The PDK used here is IHP SG13G2 with a modified .lib file: the timing, capacitance and power values were changed, while the .lef, .gds and wire RC files are unchanged. All results below are for the modified .lib, and differ from what the original PDK gives.

[src/rtl/uart_rx_ctrl.sv]
// uart_rx_ctrl: UART receive frame sequencer (start, data, parity, stop).
// Optional UART_RX_SYNC_EN adds a 2-flop synchronizer on RX_IN.
module uart_rx_ctrl #(
  parameter int PRESCALE_BITS = 5,
  parameter int DATA_BITS     = 8
) (
  input  logic                     CLK,
  input  logic                     RST,
  input  logic                     RX_IN,
  input  logic                     PAR_EN,
  input  logic [PRESCALE_BITS-1:0] Prescale,
  input  logic                     strt_glitch,
  input  logic                     par_err,
  input  logic                     stp_err,
  output logic [PRESCALE_BITS-1:0] edge_cnt,
  output logic [3:0]               bit_cnt,
  output logic                     dat_samp_en,
  output logic                     deser_en,
  output logic                     strt_chk_en,
  output logic                     par_chk_en,
  output logic                     stp_chk_en,
  output logic                     data_valid,
  output logic                     busy
);

  localparam logic [2:0] IDLE   = 3'd0;
  localparam logic [2:0] START  = 3'd1;
  localparam logic [2:0] DATA   = 3'd2;
  localparam logic [2:0] PARITY = 3'd3;
  localparam logic [2:0] STOP   = 3'd4;
  localparam logic [2:0] CHECK  = 3'd5;

  localparam logic [3:0] LAST_BIT = 4'(DATA_BITS - 1);

  logic [2:0]               state;
  logic                     par_en_q;
  logic                     par_flag;
  logic                     rx;
  logic                     bit_end;
  logic [PRESCALE_BITS-1:0] last_edge;
  logic [PRESCALE_BITS-1:0] edge_inc;

`ifdef UART_RX_SYNC_EN
  logic [1:0] rx_sync;

  always_ff @(posedge CLK or negedge RST) begin
    if (!RST) begin
      rx_sync <= 2'b11;
    end else begin
      rx_sync <= {rx_sync[0], RX_IN};
    end
  end

  assign rx = rx_sync[1];
`else
  assign rx = RX_IN;
`endif

  assign last_edge = Prescale - PRESCALE_BITS'(1);
  assign bit_end   = (edge_cnt == last_edge);
  assign edge_inc  = bit_end ? '0 : edge_cnt + PRESCALE_BITS'(1);

  always_ff @(posedge CLK or negedge RST) begin
    if (!RST) begin
      state    <= IDLE;
      edge_cnt <= '0;
      bit_cnt  <= '0;
      par_en_q <= 1'b0;
      par_flag <= 1'b0;
    end else begin
      unique case (state)
        IDLE: begin
          if (!rx) begin
            state    <= START;
            edge_cnt <= '0;
            bit_cnt  <= '0;
            par_en_q <= PAR_EN;
          end
        end
        START: begin
          edge_cnt <= edge_inc;
          if (bit_end) begin
            state   <= DATA;
            bit_cnt <= '0;
          end
        end
        DATA: begin
          // A glitchy start is judged on the first data cycle
          if (bit_cnt == '0 && edge_cnt == '0 && strt_glitch) begin
            state    <= IDLE;
            edge_cnt <= '0;
            bit_cnt  <= '0;
          end else begin
            edge_cnt <= edge_inc;
            if (bit_end) begin
              if (bit_cnt == LAST_BIT) begin
                bit_cnt <= '0;
                state   <= par_en_q ? PARITY : STOP;
              end else begin
                bit_cnt <= bit_cnt + 4'd1;
              end
            end
          end
        end
        PARITY: begin
          edge_cnt <= edge_inc;
          if (bit_end) begin
            state <= STOP;
          end
        end
        STOP: begin
          edge_cnt <= edge_inc;
          if (edge_cnt == '0) begin
            par_flag <= par_en_q & par_err;
          end
          if (bit_end) begin
            state <= CHECK;
          end
        end
        CHECK: begin
          state <= IDLE;
        end
        default: begin
          state    <= IDLE;
          edge_cnt <= '0;
          bit_cnt  <= '0;
        end
      endcase
    end
  end

  assign dat_samp_en = (state == START) || (state == DATA) ||
                       (state == PARITY) || (state == STOP);
  assign deser_en    = (state == DATA) && bit_end;
  assign strt_chk_en = (state == START);
  assign par_chk_en  = (state == PARITY);
  assign stp_chk_en  = (state == STOP);
  assign data_valid  = (state == CHECK) && !stp_err && !par_flag;
  assign busy        = (state != IDLE);

endmodule

[config.mk]
export PLATFORM = ihp-sg13g2
export DESIGN_NAME = uart_rx_ctrl
export DESIGN_NICKNAME = d
export VERILOG_FILES = /design/src/rtl/uart_rx_ctrl.sv
export SDC_FILE = /design/constraint.sdc
export NUM_CORES = 1
export LEC_CHECK = 0
export ABC_AREA = 1
export BUFFER_PORTS_ARGS = -buffer_cell sg13g2_buf_2
export CAP_MARGIN = 0
export CORE_MARGIN = 20
export CORE_UTILIZATION = 30
export CTS_CLUSTER_SIZE = 8
export DETAILED_ROUTE_END_ITERATION = 10
export GPL_ROUTABILITY_DRIVEN = 1
export GPL_TIMING_DRIVEN = 0
export LIB_FILES = /design/modified/sg13g2_stdcell_typ_1p20V_25C.lib
export PLACE_DENSITY_LB_ADDON = 0.05
export RECOVER_POWER = 100
export SLEW_MARGIN = 20
export SYNTH_ARGS = -nofsm -noshare
export SYNTH_HDL_FRONTEND = slang
export SYNTH_SLANG_ARGS = --single-unit
[constraint.sdc]
create_clock -name CLK -period 2.6 [get_ports CLK]
set_input_delay 0 -clock CLK [delete_from_list [all_inputs] [get_ports CLK]]
set_output_delay 0 -clock CLK [all_outputs]
set_load 0.01 [all_outputs]
[ihp-sg13g2_excerpts/config.mk]
# From ihp-sg13g2/config.mk (excerpt)
# A value set with ?= is a default, which the design's own settings replace.
export DONT_USE_CELLS += \
sg13g2_lgcp_1 \
sg13g2_sighold \
sg13g2_slgcp_1 \
sg13g2_dfrbp_2
export IO_PLACER_V ?= Metal2
export IO_PLACER_H ?= Metal3
export MIN_ROUTING_LAYER    ?= Metal2
export MAX_ROUTING_LAYER    ?= Metal5
[ihp-sg13g2_excerpts/tech.lef]
# From ihp-sg13g2/lef/sg13g2_tech.lef (excerpt)
LAYER Metal1
  TYPE ROUTING ;
  DIRECTION HORIZONTAL ;
  PITCH 0.42 ;
  WIDTH 0.16 ;
END Metal1
LAYER Metal2
  TYPE ROUTING ;
  DIRECTION VERTICAL ;
  PITCH 0.48 ;
  WIDTH 0.20 ;
END Metal2
LAYER Metal3
  TYPE ROUTING ;
  DIRECTION HORIZONTAL ;
  PITCH 0.42 ;
  WIDTH 0.20 ;
END Metal3
LAYER Metal4
  TYPE ROUTING ;
  DIRECTION VERTICAL ;
  PITCH 0.48 ;
  WIDTH 0.20 ;
END Metal4
LAYER Metal5
  TYPE ROUTING ;
  DIRECTION HORIZONTAL ;
  PITCH 0.42 ;
  WIDTH 0.20 ;
END Metal5
# From ihp-sg13g2/lef/sg13g2_stdcell.lef (excerpt)
SITE CoreSite
  CLASS CORE ;
  SIZE 0.48 BY 3.78 ;
END CoreSite
[ihp-sg13g2_excerpts/setRC.tcl]
# From ihp-sg13g2/setRC.tcl (excerpt)
# kohm/um and pF/um, for estimates until the routed wires are extracted.
set_layer_rc -layer Metal2 -resistance 2.53519E-03 -capacitance 1.69121E-04
set_layer_rc -layer Metal3 -resistance 1.54329E-03 -capacitance 1.82832E-04
set_layer_rc -layer Metal4 -resistance 6.31424E-04 -capacitance 1.66454E-04
set_layer_rc -layer Metal5 -resistance 6.84051E-04 -capacitance 8.57431E-05
set_wire_rc -signal -resistance 2.07259E-03 -capacitance 1.73072E-04
set_wire_rc -clock -resistance 2.48603E-03 -capacitance 1.44812E-04
[ihp-sg13g2_excerpts/modified/cells.lib]
/* modified .lib (not the original values) */
/* An excerpt, not the whole library; the values are the modified ones that the flow read. Cells:
   for some kinds of gate, the type with the most total area after synthesis of run 1. It also
   covers part of the worst setup path after layout of run 1. Delay tables are given for some arcs
   of that path, cut to the rows and columns near its slews and loads. The other tables are samples,
   cut to their first index points. Everything else is left out. */
/* /design/modified/sg13g2_stdcell_typ_1p20V_25C.lib (modified) */
library (sg13g2_stdcell_typ_1p20V_25C) {
  delay_model : table_lookup;
  capacitive_load_unit (1,pf);
  leakage_power_unit : "1pW";
  time_unit : "1ns";
  voltage_unit : "1V";
  nom_voltage : 1.2;
  power_lut_template (POWER_7x7ds1) {
    variable_1 : input_transition_time;
    variable_2 : total_output_net_capacitance;
  }
  lu_table_template (TIMING_DELAY_7x7ds1) {
    variable_1 : input_net_transition;
    variable_2 : total_output_net_capacitance;
  }
  power_lut_template (passive_POWER_7x1ds1) {
    variable_1 : input_transition_time;
  }
  cell (sg13g2_a21oi_1) {
    area : 9.072;
    cell_leakage_power : 104.174;
    pin (Y) {
      direction : "output";
      function : "!((A1*A2)+B1)";
      timing () {
        related_pin : "A1";
        timing_sense : negative_unate;
        timing_type : combinational;
        cell_rise (TIMING_DELAY_7x7ds1) {
          index_1 ("0.0186, 0.0966, 0.174");
          index_2 ("0.001, 0.0234");
          values ( \
            "0.0530085, 0.201934", \
            "0.082092, 0.238613", \
            "0.0980124, 0.269451" \
          );
        }
      }
    }
    pin (A1) {
      direction : "input";
      capacitance : 0.00358656;
    }
    pin (A2) {
      direction : "input";
      capacitance : 0.00362889;
    }
    pin (B1) {
      direction : "input";
      capacitance : 0.00342517;
    }
  }
  cell (sg13g2_and3_1) {
    area : 12.7008;
    cell_leakage_power : 74.7976;
    pin (X) {
      direction : "output";
      function : "(A*B*C)";
      timing () {
        related_pin : "A";
        timing_sense : positive_unate;
        timing_type : combinational;
        cell_rise (TIMING_DELAY_7x7ds1) {
          index_1 ("0.0186, 0.0966");
          index_2 ("0.001, 0.0234");
          values ( \
            "0.0872034, 0.160543", \
            "0.118049, 0.191883" \
          );
        }
      }
    }
    pin (A) {
      direction : "input";
      capacitance : 0.00339786;
    }
    pin (B) {
      direction : "input";
      capacitance : 0.00336931;
    }
    pin (C) {
      direction : "input";
      capacitance : 0.00338012;
    }
  }
  cell (sg13g2_dfrbpq_1) {
    area : 48.9888;
    cell_leakage_power : 245.048;
    pin (Q) {
      direction : "output";
      function : "IQ";
      timing () {
        related_pin : "CLK";
        timing_sense : non_unate;
        timing_type : rising_edge;
        cell_rise (TIMING_DELAY_7x7ds1) {
          index_1 ("0.0186, 0.0966");
          index_2 ("0.001, 0.0234, 0.039");
          values ( \
            "0.178196, 0.252574, 0.301954", \
            "0.221027, 0.29606, 0.345573" \
          );
        }
      }
    }
    pin (CLK) {
      direction : "input";
      capacitance : 0.00332362;
      internal_power () {
        rise_power (passive_POWER_7x1ds1) {
          index_1 ("0.0186, 0.0966, 0.174");
          values ( \
            "0.0108259, 0.0104473, 0.0104732" \
          );
        }
      }
    }
    pin (D) {
      direction : "input";
      capacitance : 0.00170354;
    }
    pin (RESET_B) {
      direction : "input";
      capacitance : 0.00610399;
    }
    ff (IQ,IQN) {
      clear : "RESET_B'";
      clocked_on : "CLK";
      next_state : "D";
    }
  }
  cell (sg13g2_inv_1) {
    area : 5.4432;
    cell_leakage_power : 32.7617;
    pin (Y) {
      direction : "output";
      function : "!(A)";
      timing () {
        related_pin : "A";
        timing_sense : negative_unate;
        timing_type : combinational;
        cell_fall (TIMING_DELAY_7x7ds1) {
          index_1 ("0.0186, 0.0966, 0.174, 0.3294, 0.6408");
          index_2 ("0.001, 0.0234, 0.039");
          values ( \
            "0.0258489, 0.0937927, 0.13859", \
            "0.0515895, 0.153205, 0.202127", \
            "0.0655288, 0.197464, 0.255024", \
            "0.0831585, 0.263692, 0.337945", \
            "0.107336, 0.36152, 0.462129" \
          );
        }
      }
    }
    pin (A) {
      direction : "input";
      capacitance : 0.00306817;
    }
  }
  cell (sg13g2_mux2_1) {
    area : 18.144;
    cell_leakage_power : 236.485;
    pin (X) {
      direction : "output";
      function : "(!S*A0)+(S*A1)";
      timing () {
        related_pin : "A0";
        timing_sense : positive_unate;
        timing_type : combinational;
        cell_rise (TIMING_DELAY_7x7ds1) {
          index_1 ("0.0186, 0.0966, 0.174");
          index_2 ("0.001, 0.0234, 0.039");
          values ( \
            "0.0660981, 0.125182, 0.16232", \
            "0.0958103, 0.155173, 0.192392", \
            "0.116029, 0.176139, 0.213477" \
          );
        }
      }
    }
    pin (A0) {
      direction : "input";
      capacitance : 0.00291958;
    }
    pin (A1) {
      direction : "input";
      capacitance : 0.00302884;
    }
    pin (S) {
      direction : "input";
      capacitance : 0.00530283;
    }
  }
  cell (sg13g2_nand2_1) {
    area : 7.2576;
    cell_leakage_power : 40.6228;
    pin (Y) {
      direction : "output";
      function : "!(A*B)";
      timing () {
        related_pin : "A";
        timing_sense : negative_unate;
        timing_type : combinational;
        cell_rise (TIMING_DELAY_7x7ds1) {
          index_1 ("0.0186, 0.0966, 0.174");
          index_2 ("0.001, 0.0234, 0.039");
          values ( \
            "0.0193103, 0.0738313, 0.110582", \
            "0.0371498, 0.110086, 0.148147", \
            "0.0460524, 0.138812, 0.181419" \
          );
        }
        cell_fall (TIMING_DELAY_7x7ds1) {
          index_1 ("0.0186, 0.0966, 0.174");
          index_2 ("0.001, 0.0234");
          values ( \
            "0.0256269, 0.105521", \
            "0.0449915, 0.140759", \
            "0.0559068, 0.171018" \
          );
        }
      }
      timing () {
        related_pin : "B";
        timing_sense : negative_unate;
        timing_type : combinational;
        cell_fall (TIMING_DELAY_7x7ds1) {
          index_1 ("0.0186, 0.0966");
          index_2 ("0.001, 0.0234");
          values ( \
            "0.0298018, 0.108949", \
            "0.0507402, 0.140301" \
          );
        }
      }
      internal_power () {
        related_pin : "B";
        rise_power (POWER_7x7ds1) {
          index_1 ("0.0186, 0.0966, 0.174");
          index_2 ("0.001, 0.0234");
          values ( \
            "0.00214833, 0.00231082", \
            "0.00198032, 0.00216089", \
            "0.00210844, 0.00209298" \
          );
        }
      }
    }
    pin (A) {
      direction : "input";
      capacitance : 0.0034054;
    }
    pin (B) {
      direction : "input";
      capacitance : 0.00351418;
    }
  }
  cell (sg13g2_nand2_2) {
    area : 10.8864;
    pin (Y) {
      direction : "output";
      function : "!(A*B)";
      timing () {
        related_pin : "B";
        timing_sense : negative_unate;
        timing_type : combinational;
        cell_rise (TIMING_DELAY_7x7ds1) {
          index_1 ("0.0966, 0.174");
          index_2 ("0.001, 0.0468, 0.078");
          values ( \
            "0.0414568, 0.113478, 0.151547", \
            "0.0520195, 0.142839, 0.184968" \
          );
        }
      }
    }
    pin (A) {
      direction : "input";
      capacitance : 0.00659811;
    }
    pin (B) {
      direction : "input";
      capacitance : 0.00674149;
    }
  }
  cell (sg13g2_nor2_1) {
    area : 7.2576;
    cell_leakage_power : 54.7295;
    pin (Y) {
      direction : "output";
      function : "!(A+B)";
    }
    pin (A) {
      direction : "input";
      capacitance : 0.00282783;
    }
    pin (B) {
      direction : "input";
      capacitance : 0.00271473;
    }
  }
  cell (sg13g2_nor3_1) {
    area : 9.072;
    pin (Y) {
      direction : "output";
      function : "!(A+B+C)";
      timing () {
        related_pin : "C";
        timing_sense : negative_unate;
        timing_type : combinational;
        cell_rise (TIMING_DELAY_7x7ds1) {
          index_1 ("0.0186, 0.0966, 0.174");
          index_2 ("0.001, 0.0234");
          values ( \
            "0.0615664, 0.286611", \
            "0.0895194, 0.319558", \
            "0.107965, 0.353525" \
          );
        }
      }
    }
    pin (A) {
      direction : "input";
      capacitance : 0.00280021;
    }
    pin (B) {
      direction : "input";
      capacitance : 0.0028107;
    }
    pin (C) {
      direction : "input";
      capacitance : 0.00269585;
    }
  }
  cell (sg13g2_o21ai_1) {
    area : 9.072;
    cell_leakage_power : 59.5208;
    pin (Y) {
      direction : "output";
      function : "!((A1+A2)*B1)";
      timing () {
        related_pin : "A1";
        timing_sense : negative_unate;
        timing_type : combinational;
        cell_rise (TIMING_DELAY_7x7ds1) {
          index_1 ("0.0186, 0.0966, 0.174");
          index_2 ("0.001, 0.0234");
          values ( \
            "0.0688467, 0.230336", \
            "0.0982087, 0.263713", \
            "0.117301, 0.292278" \
          );
        }
      }
    }
    pin (A1) {
      direction : "input";
      capacitance : 0.00310183;
    }
    pin (A2) {
      direction : "input";
      capacitance : 0.00307335;
    }
    pin (B1) {
      direction : "input";
      capacitance : 0.00295286;
    }
  }
  cell (sg13g2_or2_1) {
    area : 9.072;
    cell_leakage_power : 58.5964;
    pin (X) {
      direction : "output";
      function : "(A+B)";
      timing () {
        related_pin : "A";
        timing_sense : positive_unate;
        timing_type : combinational;
        cell_rise (TIMING_DELAY_7x7ds1) {
          index_1 ("0.0186, 0.0966, 0.174");
          index_2 ("0.001, 0.0234, 0.039");
          values ( \
            "0.047348, 0.102766, 0.13925", \
            "0.0785655, 0.134424, 0.170952", \
            "0.0986975, 0.155286, 0.19178" \
          );
        }
      }
    }
    pin (A) {
      direction : "input";
      capacitance : 0.00244406;
    }
    pin (B) {
      direction : "input";
      capacitance : 0.00227415;
    }
  }
  cell (sg13g2_xnor2_1) {
    area : 14.5152;
    cell_leakage_power : 114.913;
    pin (Y) {
      direction : "output";
      function : "!(A^B)";
      timing () {
        related_pin : "A";
        timing_sense : non_unate;
        timing_type : combinational;
        cell_rise (TIMING_DELAY_7x7ds1) {
          index_1 ("0.0186, 0.0966");
          index_2 ("0.001, 0.0234");
          values ( \
            "0.0435169, 0.149132", \
            "0.0655502, 0.174866" \
          );
        }
      }
      internal_power () {
        related_pin : "B";
        rise_power (POWER_7x7ds1) {
          index_1 ("0.0186, 0.0966");
          index_2 ("0.001, 0.0234");
          values ( \
            "0.00978423, 0.00974357", \
            "0.00936949, 0.0095634" \
          );
        }
      }
    }
    pin (A) {
      direction : "input";
      capacitance : 0.00635262;
    }
    pin (B) {
      direction : "input";
      capacitance : 0.00574979;
    }
  }
}
(results with the modified .lib)
**Use of the excerpt's cells after synthesis of run 1**

Instances and area:

| cell type | count | area (µm²) |
|---|---|---|
| dfrbpq_1 | 14 | 685.8 |
| nand2_1 | 38 | 275.8 |
| nand2_2 | 11 | 119.8 |
| xnor2_1 | 6 | 87.1 |
| o21ai_1 | 7 | 63.5 |
| nor2_1 | 8 | 58.1 |
| inv_1 | 8 | 43.5 |
| a21oi_1 | 3 | 27.2 |
| mux2_1 | 1 | 18.1 |
| nor3_1 | 2 | 18.1 |
| and3_1 | 1 | 12.7 |
| or2_1 | 1 | 9.1 |
| other types (10) | 37 | 381.0 |
| total | 137 | 1799.9 |

**Slew, load and delay along the final worst setup path of run 1**

With extracted wires. A load is pins plus wire; the timer also models wire resistance, so a delay can differ from the table's value at that load.

- Kind: flip-flop to flip-flop
- Clock arrival at the launching flip-flop: 0.1734 ns

Arcs:

| cell type | arc | transitions | input wire delay (ns) | input slew (ns) | fanout | output load (pF) | arc delay (ns) |
|---|---|---|---|---|---|---|---|
| dfrbpq_1 | CLK to Q | rise to rise | 0.0000 | 0.0528 | 4 | 0.0203 | 0.2611 |
| inv_1 | A to Y | rise to fall | 0.0003 | 0.1022 | 6 | 0.0238 | 0.1576 |
| nor3_1 | C to Y | fall to rise | 0.0002 | 0.1166 | 3 | 0.0144 | 0.2338 |
| inv_1 | A to Y | rise to fall | 0.0001 | 0.2420 | 2 | 0.0131 | 0.1560 |
| nand2_2 | B to Y | fall to rise | 0.0001 | 0.1170 | 1 | 0.0046 | 0.0502 |
| nand2_1 | B to Y | rise to fall | 0.0000 | 0.0348 | 5 | 0.0224 | 0.1117 |
| nand2_1 | A to Y | fall to rise | 0.0003 | 0.1216 | 4 | 0.0199 | 0.1068 |
| nand2_1 | A to Y | rise to fall | 0.0003 | 0.0920 | 1 | 0.0040 | 0.0564 |
| nand2_1 | A to Y | fall to rise | 0.0000 | 0.0399 | 1 | 0.0035 | 0.0309 |

- Arrival time: 1.3394 ns
- Required time: 2.6480 ns
- Path slack: 1.3086 ns

(results with the modified .lib)
==> results of run 1 <==
-- through the flow --
stage	std cells	power, uW	util	cell area (sq um)	setup slack [ps]
final	171	950	0.373	2070	1310
after global routing	171	1020	0.373	2070	1170
after CTS	171	1000	0.385	2140	1420
after detailed placement	166	886	0.371	2060	1440
after global placement	164	885	0.368	2040	1430
after floorplan	137	744	-	1800	1580
-- worst paths after layout --
kind	cells past startpoint	to	slack, ps	startpoint
max	8	bit_cnt[0]	1310	state[0]
min	3	par_en_q	60	RX_IN
max reg2reg	8	bit_cnt[0]	1310	state[0]
min reg2reg	2	bit_cnt[3]	340	bit_cnt[3]
max in group asynchronous	2	edge_cnt[0]	2260	RST
min in group asynchronous	2	bit_cnt[2]	250	RST
-- state kept, by name, summed over array words and instances, names as in the netlist --
| register | flops |
|---|---|
| par_flag | 1 |
| bit_cnt | 4 |
| state | 3 |
| par_en_q | 1 |
| edge_cnt | 5 |
-- routing by layer --
metal,vias to the layer above,track usage,routed length [microns]
Metal5,-,0,0
Metal4,0,0,10
Metal3,4,0.0621,1650
Metal2,383,0.0921,1930
Metal1,515,-,-
-- cell families (layout without fill, tap and decap cells) --
kind of cell / count (synthesis) / count (layout) / share of synthesized area
compound gates: 10 / 10 / 0.0504
mux: 1 / 1 / 0.0101
buf+inv: 15 / 49 / 0.0645
flops: 14 / 14 / 0.381
simple gates: 90 / 90 / 0.438
xor+xnor: 7 / 7 / 0.0565
-- layout make-up --
cell class / instances / area share
inverter: 15 / 0.0517
multi-input combinational: 108 / 0.465
clock buffer: 3 / 0.0210
timing repair buffer: 31 / 0.131
sequential: 14 / 0.331
-- layout by cell type (no fill, tap or decap), types with 3 or more instances in the layout --
master	n
nand2_1	44
nand3_1	16
buf_2	16
dfrbpq_1	14
buf_1	13
inv_1	11
nor2_1	10
o21ai_1	7
xnor2_1	6
nand2_2	5
nor3_1	3
nor2_2	3
nand2b_1	3
a21oi_1	3
buf_4	3
-- power by group through the flow --
stage / Combinational, uW / Sequential, uW / Clock (uW)
floorplan: 324 / 420 / 0
global placement: 460 / 425 / 0
detailed placement: 460 / 426 / 0
CTS: 465 / 421 / 118
global route: 474 / 426 / 124
finish: 418 / 417 / 115
-- critical path, cell delays in order (launching register included) --
cell and delay, ps:
dfrbpq_1 260, inv_1 160, nor3_1 230, inv_1 160, nand2_2 50, nand2_1 110
nand2_1 110, nand2_1 60, nand2_1 30
-- timing repair --
item	CTS	global route
gates resized for setup	0	0
setup buffers	0	0
endpoints found under the hold margin	2	0
hold buffers	2	0
==> results.sh, run 1 <==
export IMPL_drv_fanout=0
export IMPL_seq_area_frac_synth=0.381
export IMPL_numCtsBuffers=3
export IMPL_p_seq_frac=0.439
export IMPL_diodes=0
export IMPL_synth_main_ff_cell="dfrbpq_1"
export IMPL_grtUsageTotal=0.0376
export IMPL_cts_sinks=14
export IMPL_path_clk_slew_ps=50
export IMPL_synth_seq_cells=14
export IMPL_dr_pass1_iters=3
export IMPL_grt_start_max_net_pins=9
export IMPL_antenna_found_initial=0
export IMPL_cp_required_ps=2650
export IMPL_hold_ws_ps=58.5
export IMPL_cp_max_fo=6
export IMPL_critPathLaunchType="register"
export IMPL_place_gp_congestion=0.496
export IMPL_clock_fmax_mhz=774
export IMPL_setup_viol=0
export IMPL_pwr_share_clk=0.122
export IMPL_yosysMostFrequentCell="nand2_1"
export IMPL_clk_path_buf_depth=2
export IMPL_vdd_drop_max_uv=3440
export IMPL_swShare=0.365
export IMPL_drtIter0Drc=26
export IMPL_outcome="finished clean"
export IMPL_worst_slew_pin_slew_ps=261
export IMPL_syn2layout_area_growth_pct=15.0
export IMPL_globalRouteOverflowTotal=0
export IMPL_yosysTopAreaCellShare=0.381
export IMPL_synth_area_top_cells="dfrbpq_1 38%, nand2_1 15%, nand3_1 8.1%"
export IMPL_netlist_instances=137
export IMPL_switchingPower_uw=346
export IMPL_synth_top_cells_by_count="38 x nand2_1, 16 x nand3_1, 14 x dfrbpq_1"
export IMPL_drive_above_1_share=0.187
export IMPL_crit_arrival_ps=1340
export IMPL_fillers=395
export IMPL_core_rowCount=19
export IMPL_cts_tree="done"
export IMPL_wirelength_microns=3590
export IMPL_finalCritPeriodShare=0.497
export IMPL_nWellTaps=0
export IMPL_synth_area_sq_um=1800
export IMPL_initial_utilization=0.324
export IMPL_coreArea_sq_um=5550
export IMPL_grt_pass1_wl_microns=5770
export IMPL_pwr_share_comb=0.440
export IMPL_grt_pass1_vias=960
export IMPL_drc=0
export IMPL_rsz0062_at_grt="no"
export IMPL_hold_path_class="in2reg"
export IMPL_slew_headroom=0.896
export IMPL_powerDensity_nw_per_um2=459
export IMPL_io_buffers=27
export IMPL_final_setup_skew_ps=1.22
export IMPL_min_period_ps=1290
export IMPL_ant_nets=0
export IMPL_slew_violations=0
export IMPL_ios=28
export IMPL_yosys_warnings=1
export IMPL_internal_power_uw=603
export IMPL_leakagePower_uw=0.129
export IMPL_num_nets_final=185
export IMPL_clockRootBuffer="buf_4"
export IMPL_clk_latency_ps=170
export IMPL_vias=902
export IMPL_finalSetupTns_ps=0
export IMPL_die_x_microns=117
export IMPL_critPathCaptureType="register"
export IMPL_cap_violations=0
export IMPL_netlist_top_cell_by_area="dfrbpq_1"
export IMPL_crit_type="reg2reg"
export IMPL_h_tree_depth=1
export IMPL_hold_violations=0
export IMPL_ys_types=22
export IMPL_avgSynthCellArea_sq_um=13.1
export IMPL_vias_per_cell=5.27
export IMPL_synth_net_count=149
export IMPL_multi_input_area_sq_um=962
export IMPL_die_area_sq_um=13800
export IMPL_die_h_microns=117
export IMPL_wire_per_inst_microns=21.0
export IMPL_seqCellArea_sq_um=686
export IMPL_hpwl_microns=2970
Power figures use the tool's default switching activity.
==> run 2: changes to the inputs <==
ABC_AREA = 0   (was 1)
clock period = 1.3 ns   (was 2.6 ns; I/O delays follow)
(results with the modified .lib)
==> results.sh, run 2 <==
export IMPL_yosysTopAreaCellShare=0.368
export IMPL_worst_slew_pin_slew_ps=269
export IMPL_clockRootBuffer="buf_4"
export IMPL_hold_end="par_flag"
export IMPL_place_gp_congestion=0.482
export IMPL_drc=0
export IMPL_crit_chain="xor2_1 > nor2_1 > a221oi_1 > buf_2 > o21ai_1 > buf_2 > nor4_1 > a21o_1"
export IMPL_crit_top_cell="buf_2"
export IMPL_synth_main_ff_cell="dfrbpq_1"
export IMPL_slew_headroom=0.893
export IMPL_grt_start_max_net_pins=9
export IMPL_synth_area_sq_um=1860
export IMPL_finalCritPeriodShare=1.03
export IMPL_dp_slack_ps=-216
export IMPL_critPathLaunchType="register"
export IMPL_cts_sinks=14
export IMPL_rr_endpoint="edge_cnt[3]"
export IMPL_largest_reg_flops=5
export IMPL_powerDensity_nw_per_um2=996
export IMPL_die_x_microns=119
export IMPL_cp_slowest_stage_delay_ps=250
export IMPL_drv_fanout=0
export IMPL_ant_nets=0
export IMPL_clk_path_buf_depth=2
export IMPL_netlist_top_cell_by_area="dfrbpq_1"
export IMPL_ios=28
export IMPL_wire_per_inst_microns=23.9
export IMPL_drive_above_1_share=0.350
export IMPL_core_rowCount=20
export IMPL_vdd_drop_max_uv=17500
export IMPL_num_nets_final=194
export IMPL_h_tree_depth=1
export IMPL_dr_pass1_iters=4
export IMPL_cp_max_fo=8
export IMPL_rsz0062_at_grt="yes"
export IMPL_vias=1025
export IMPL_path_buf_inv=2
export IMPL_hold_violations=0
export IMPL_antenna_found_initial=0
export IMPL_r2r_start="edge_cnt[2]"
export IMPL_fin_cells=180
export IMPL_clk_latency_ps=170
export IMPL_leakagePower_uw=0.138
export IMPL_globalRouteOverflowTotal=0
export IMPL_diodes=0
export IMPL_cts_tree="done"
export IMPL_setup_viol=8
export IMPL_place_inst=161
export IMPL_min_period_ps=1330
export IMPL_nWellTaps=0
export IMPL_finish_utilization=0.407
export IMPL_yosys_warnings=1
export IMPL_avgSynthCellArea_sq_um=14.5
export IMPL_synth_seq_cells=14
export IMPL_crit_family="compound AO/OA/AOI/OAI gates"
export IMPL_hold_path_cell_count=3
export IMPL_drtIter0Drc=49
export IMPL_setup_slack_ps=-32.8
export IMPL_grt_pass1_wl_microns=6720
export IMPL_grt_pass1_vias=1074
export IMPL_synth_net_count=140
export IMPL_reg2reg_slack_ps=-30
export IMPL_clock_fmax_mhz=750
export IMPL_wirelength_microns=4300
export IMPL_hold_ws_ps=68.7
export IMPL_cap_violations=0
export IMPL_violations="negative setup slack"
export IMPL_synth_area_top_cells="dfrbpq_1 37%, mux2_1 5.8%, nor2_1 5.5%"
export IMPL_final_setup_skew_ps=0.708
export IMPL_syn2layout_area_growth_pct=29.4
export IMPL_synth_top_cells_by_count="14 x dfrbpq_1, 14 x nor2_1, 9 x nand2_1, 9 x o21ai_1, 8 x and2_1"
export IMPL_die_area_sq_um=14100
export IMPL_final_common_cell="buf_2"
export IMPL_coreArea_sq_um=5910
export IMPL_netlist_instances=128
export IMPL_reg_largest_list="edge_cnt x5, bit_cnt x4, state x3"
export IMPL_seq_area_frac_synth=0.368
export IMPL_initial_utilization=0.315
export IMPL_io_buffers=27
export IMPL_die_h_microns=119
export IMPL_crit_type="reg2reg"
export IMPL_numCtsBuffers=3
export IMPL_ys_types=31
export IMPL_vias_per_cell=5.69
export IMPL_outcome="finished with violations"
export IMPL_hpwl_microns=3390
export IMPL_cp_required_ps=1340
export IMPL_grtUsageTotal=0.0430
export IMPL_regMostFlops="edge_cnt"
export IMPL_crit_arrival_ps=1380
export IMPL_slew_violations=0
export IMPL_worstRegToRegCells=8
export IMPL_cpMaxStageDelayCell="dfrbpq_2"
export IMPL_critPathCaptureType="register"
export IMPL_hp_start="par_err"
export IMPL_most_common_layout_cells="36 x buf_2, 13 x buf_1, 11 x nor2_1"
export IMPL_hold_path_class="in2reg"
export IMPL_path_clk_slew_ps=50
[run 2: cell count changes in the layout (fill, tap and decap cells not counted), sizes merged, moves of 5 or more]
| cell | previous run | this run |
|---|---|---|
| nand3 | 16 | 1 |
| inv | 15 | 7 |
| mux2 | 1 | 6 |
| buf | 32 | 55 |
| and2 | 0 | 8 |
| nand2 | 49 | 9 |
| nor2b | 1 | 9 |
[run 2: worst max-delay path by stage]
stage                 from           to  slack, ps  depth (start not counted)
4_1_cts        edge_cnt[4]  edge_cnt[3]         -3                          7
3_3_place_gp   edge_cnt[2]     state[0]       -190                          6
2_1_floorplan  edge_cnt[2]     state[1]          4                          6
3_5_place_dp   edge_cnt[2]     state[0]       -220                          6
6_report       edge_cnt[2]  edge_cnt[3]        -30                          8
5_1_grt        edge_cnt[2]  edge_cnt[3]       -120                          8
[run 2: kinds of logic (layout without fill, tap and decap cells)]
group / Yosys count / count (layout) / share of synthesized area
and+or+nand+nor: 70 / 70 / 0.356
buffers and inverters: 11 / 63 / 0.0507
DFF: 14 / 14 / 0.368
AOI/OAI and AO/OA: 23 / 23 / 0.135
muxes: 6 / 6 / 0.0585
xor gates and xnor gates: 4 / 4 / 0.0312
[run 2: routing by layer]
layer   vias to the layer above  wire length [microns]  global-route usage
Metal2                      445                   2510               0.113
Metal3                       15                   1730              0.0655
Metal4                        0                     56                   0
Metal1                      565                      -                   -
Metal5                        -                      0                   0
[run 2: area by class of cell]
class	count	area [sq um]
Buffer	3	47.2
Clock buffer	3	43.5
Fill cell	379	3510
Inverter	7	38.1
Multi-Input combinational cell	103	1130
Sequential cell	14	695
Timing Repair Buffer	50	452
[run 2: what timing repair did]
action	CTS	global route
pin swaps	10	5
hold endpoints to repair	1	0
setup endpoints to repair	13	13
setup buffers	12	5
gates cloned	0	0
hold buffers	1	0
resized for setup	17	5
[run 2: per-stage QoR]
| step | power (uW) | TNS (ps) | cell area [sq um] |
|---|---|---|---|
| after floorplan | 1620 | 0 | 1860 |
| after global placement | 1930 | -1320 | 2110 |
| after detailed placement | 1960 | -1970 | 2150 |
| after CTS | 2370 | -3.77 | 2360 |
| after global routing | 2550 | -984 | 2410 |
| final | 2400 | -143 | 2410 |
[run 2: worst min-delay path: cells and delay by family]
family,cells,cell delay [ps]
multiplexers,1,90
buffers and inverters,1,50
AND/OR/NAND/NOR,1,70
[run 2: report_power, final]
part	internal, uW	switching, uW
Clock	122	102
Sequential	746	73.6
Combinational	780	576
Total	1650	751
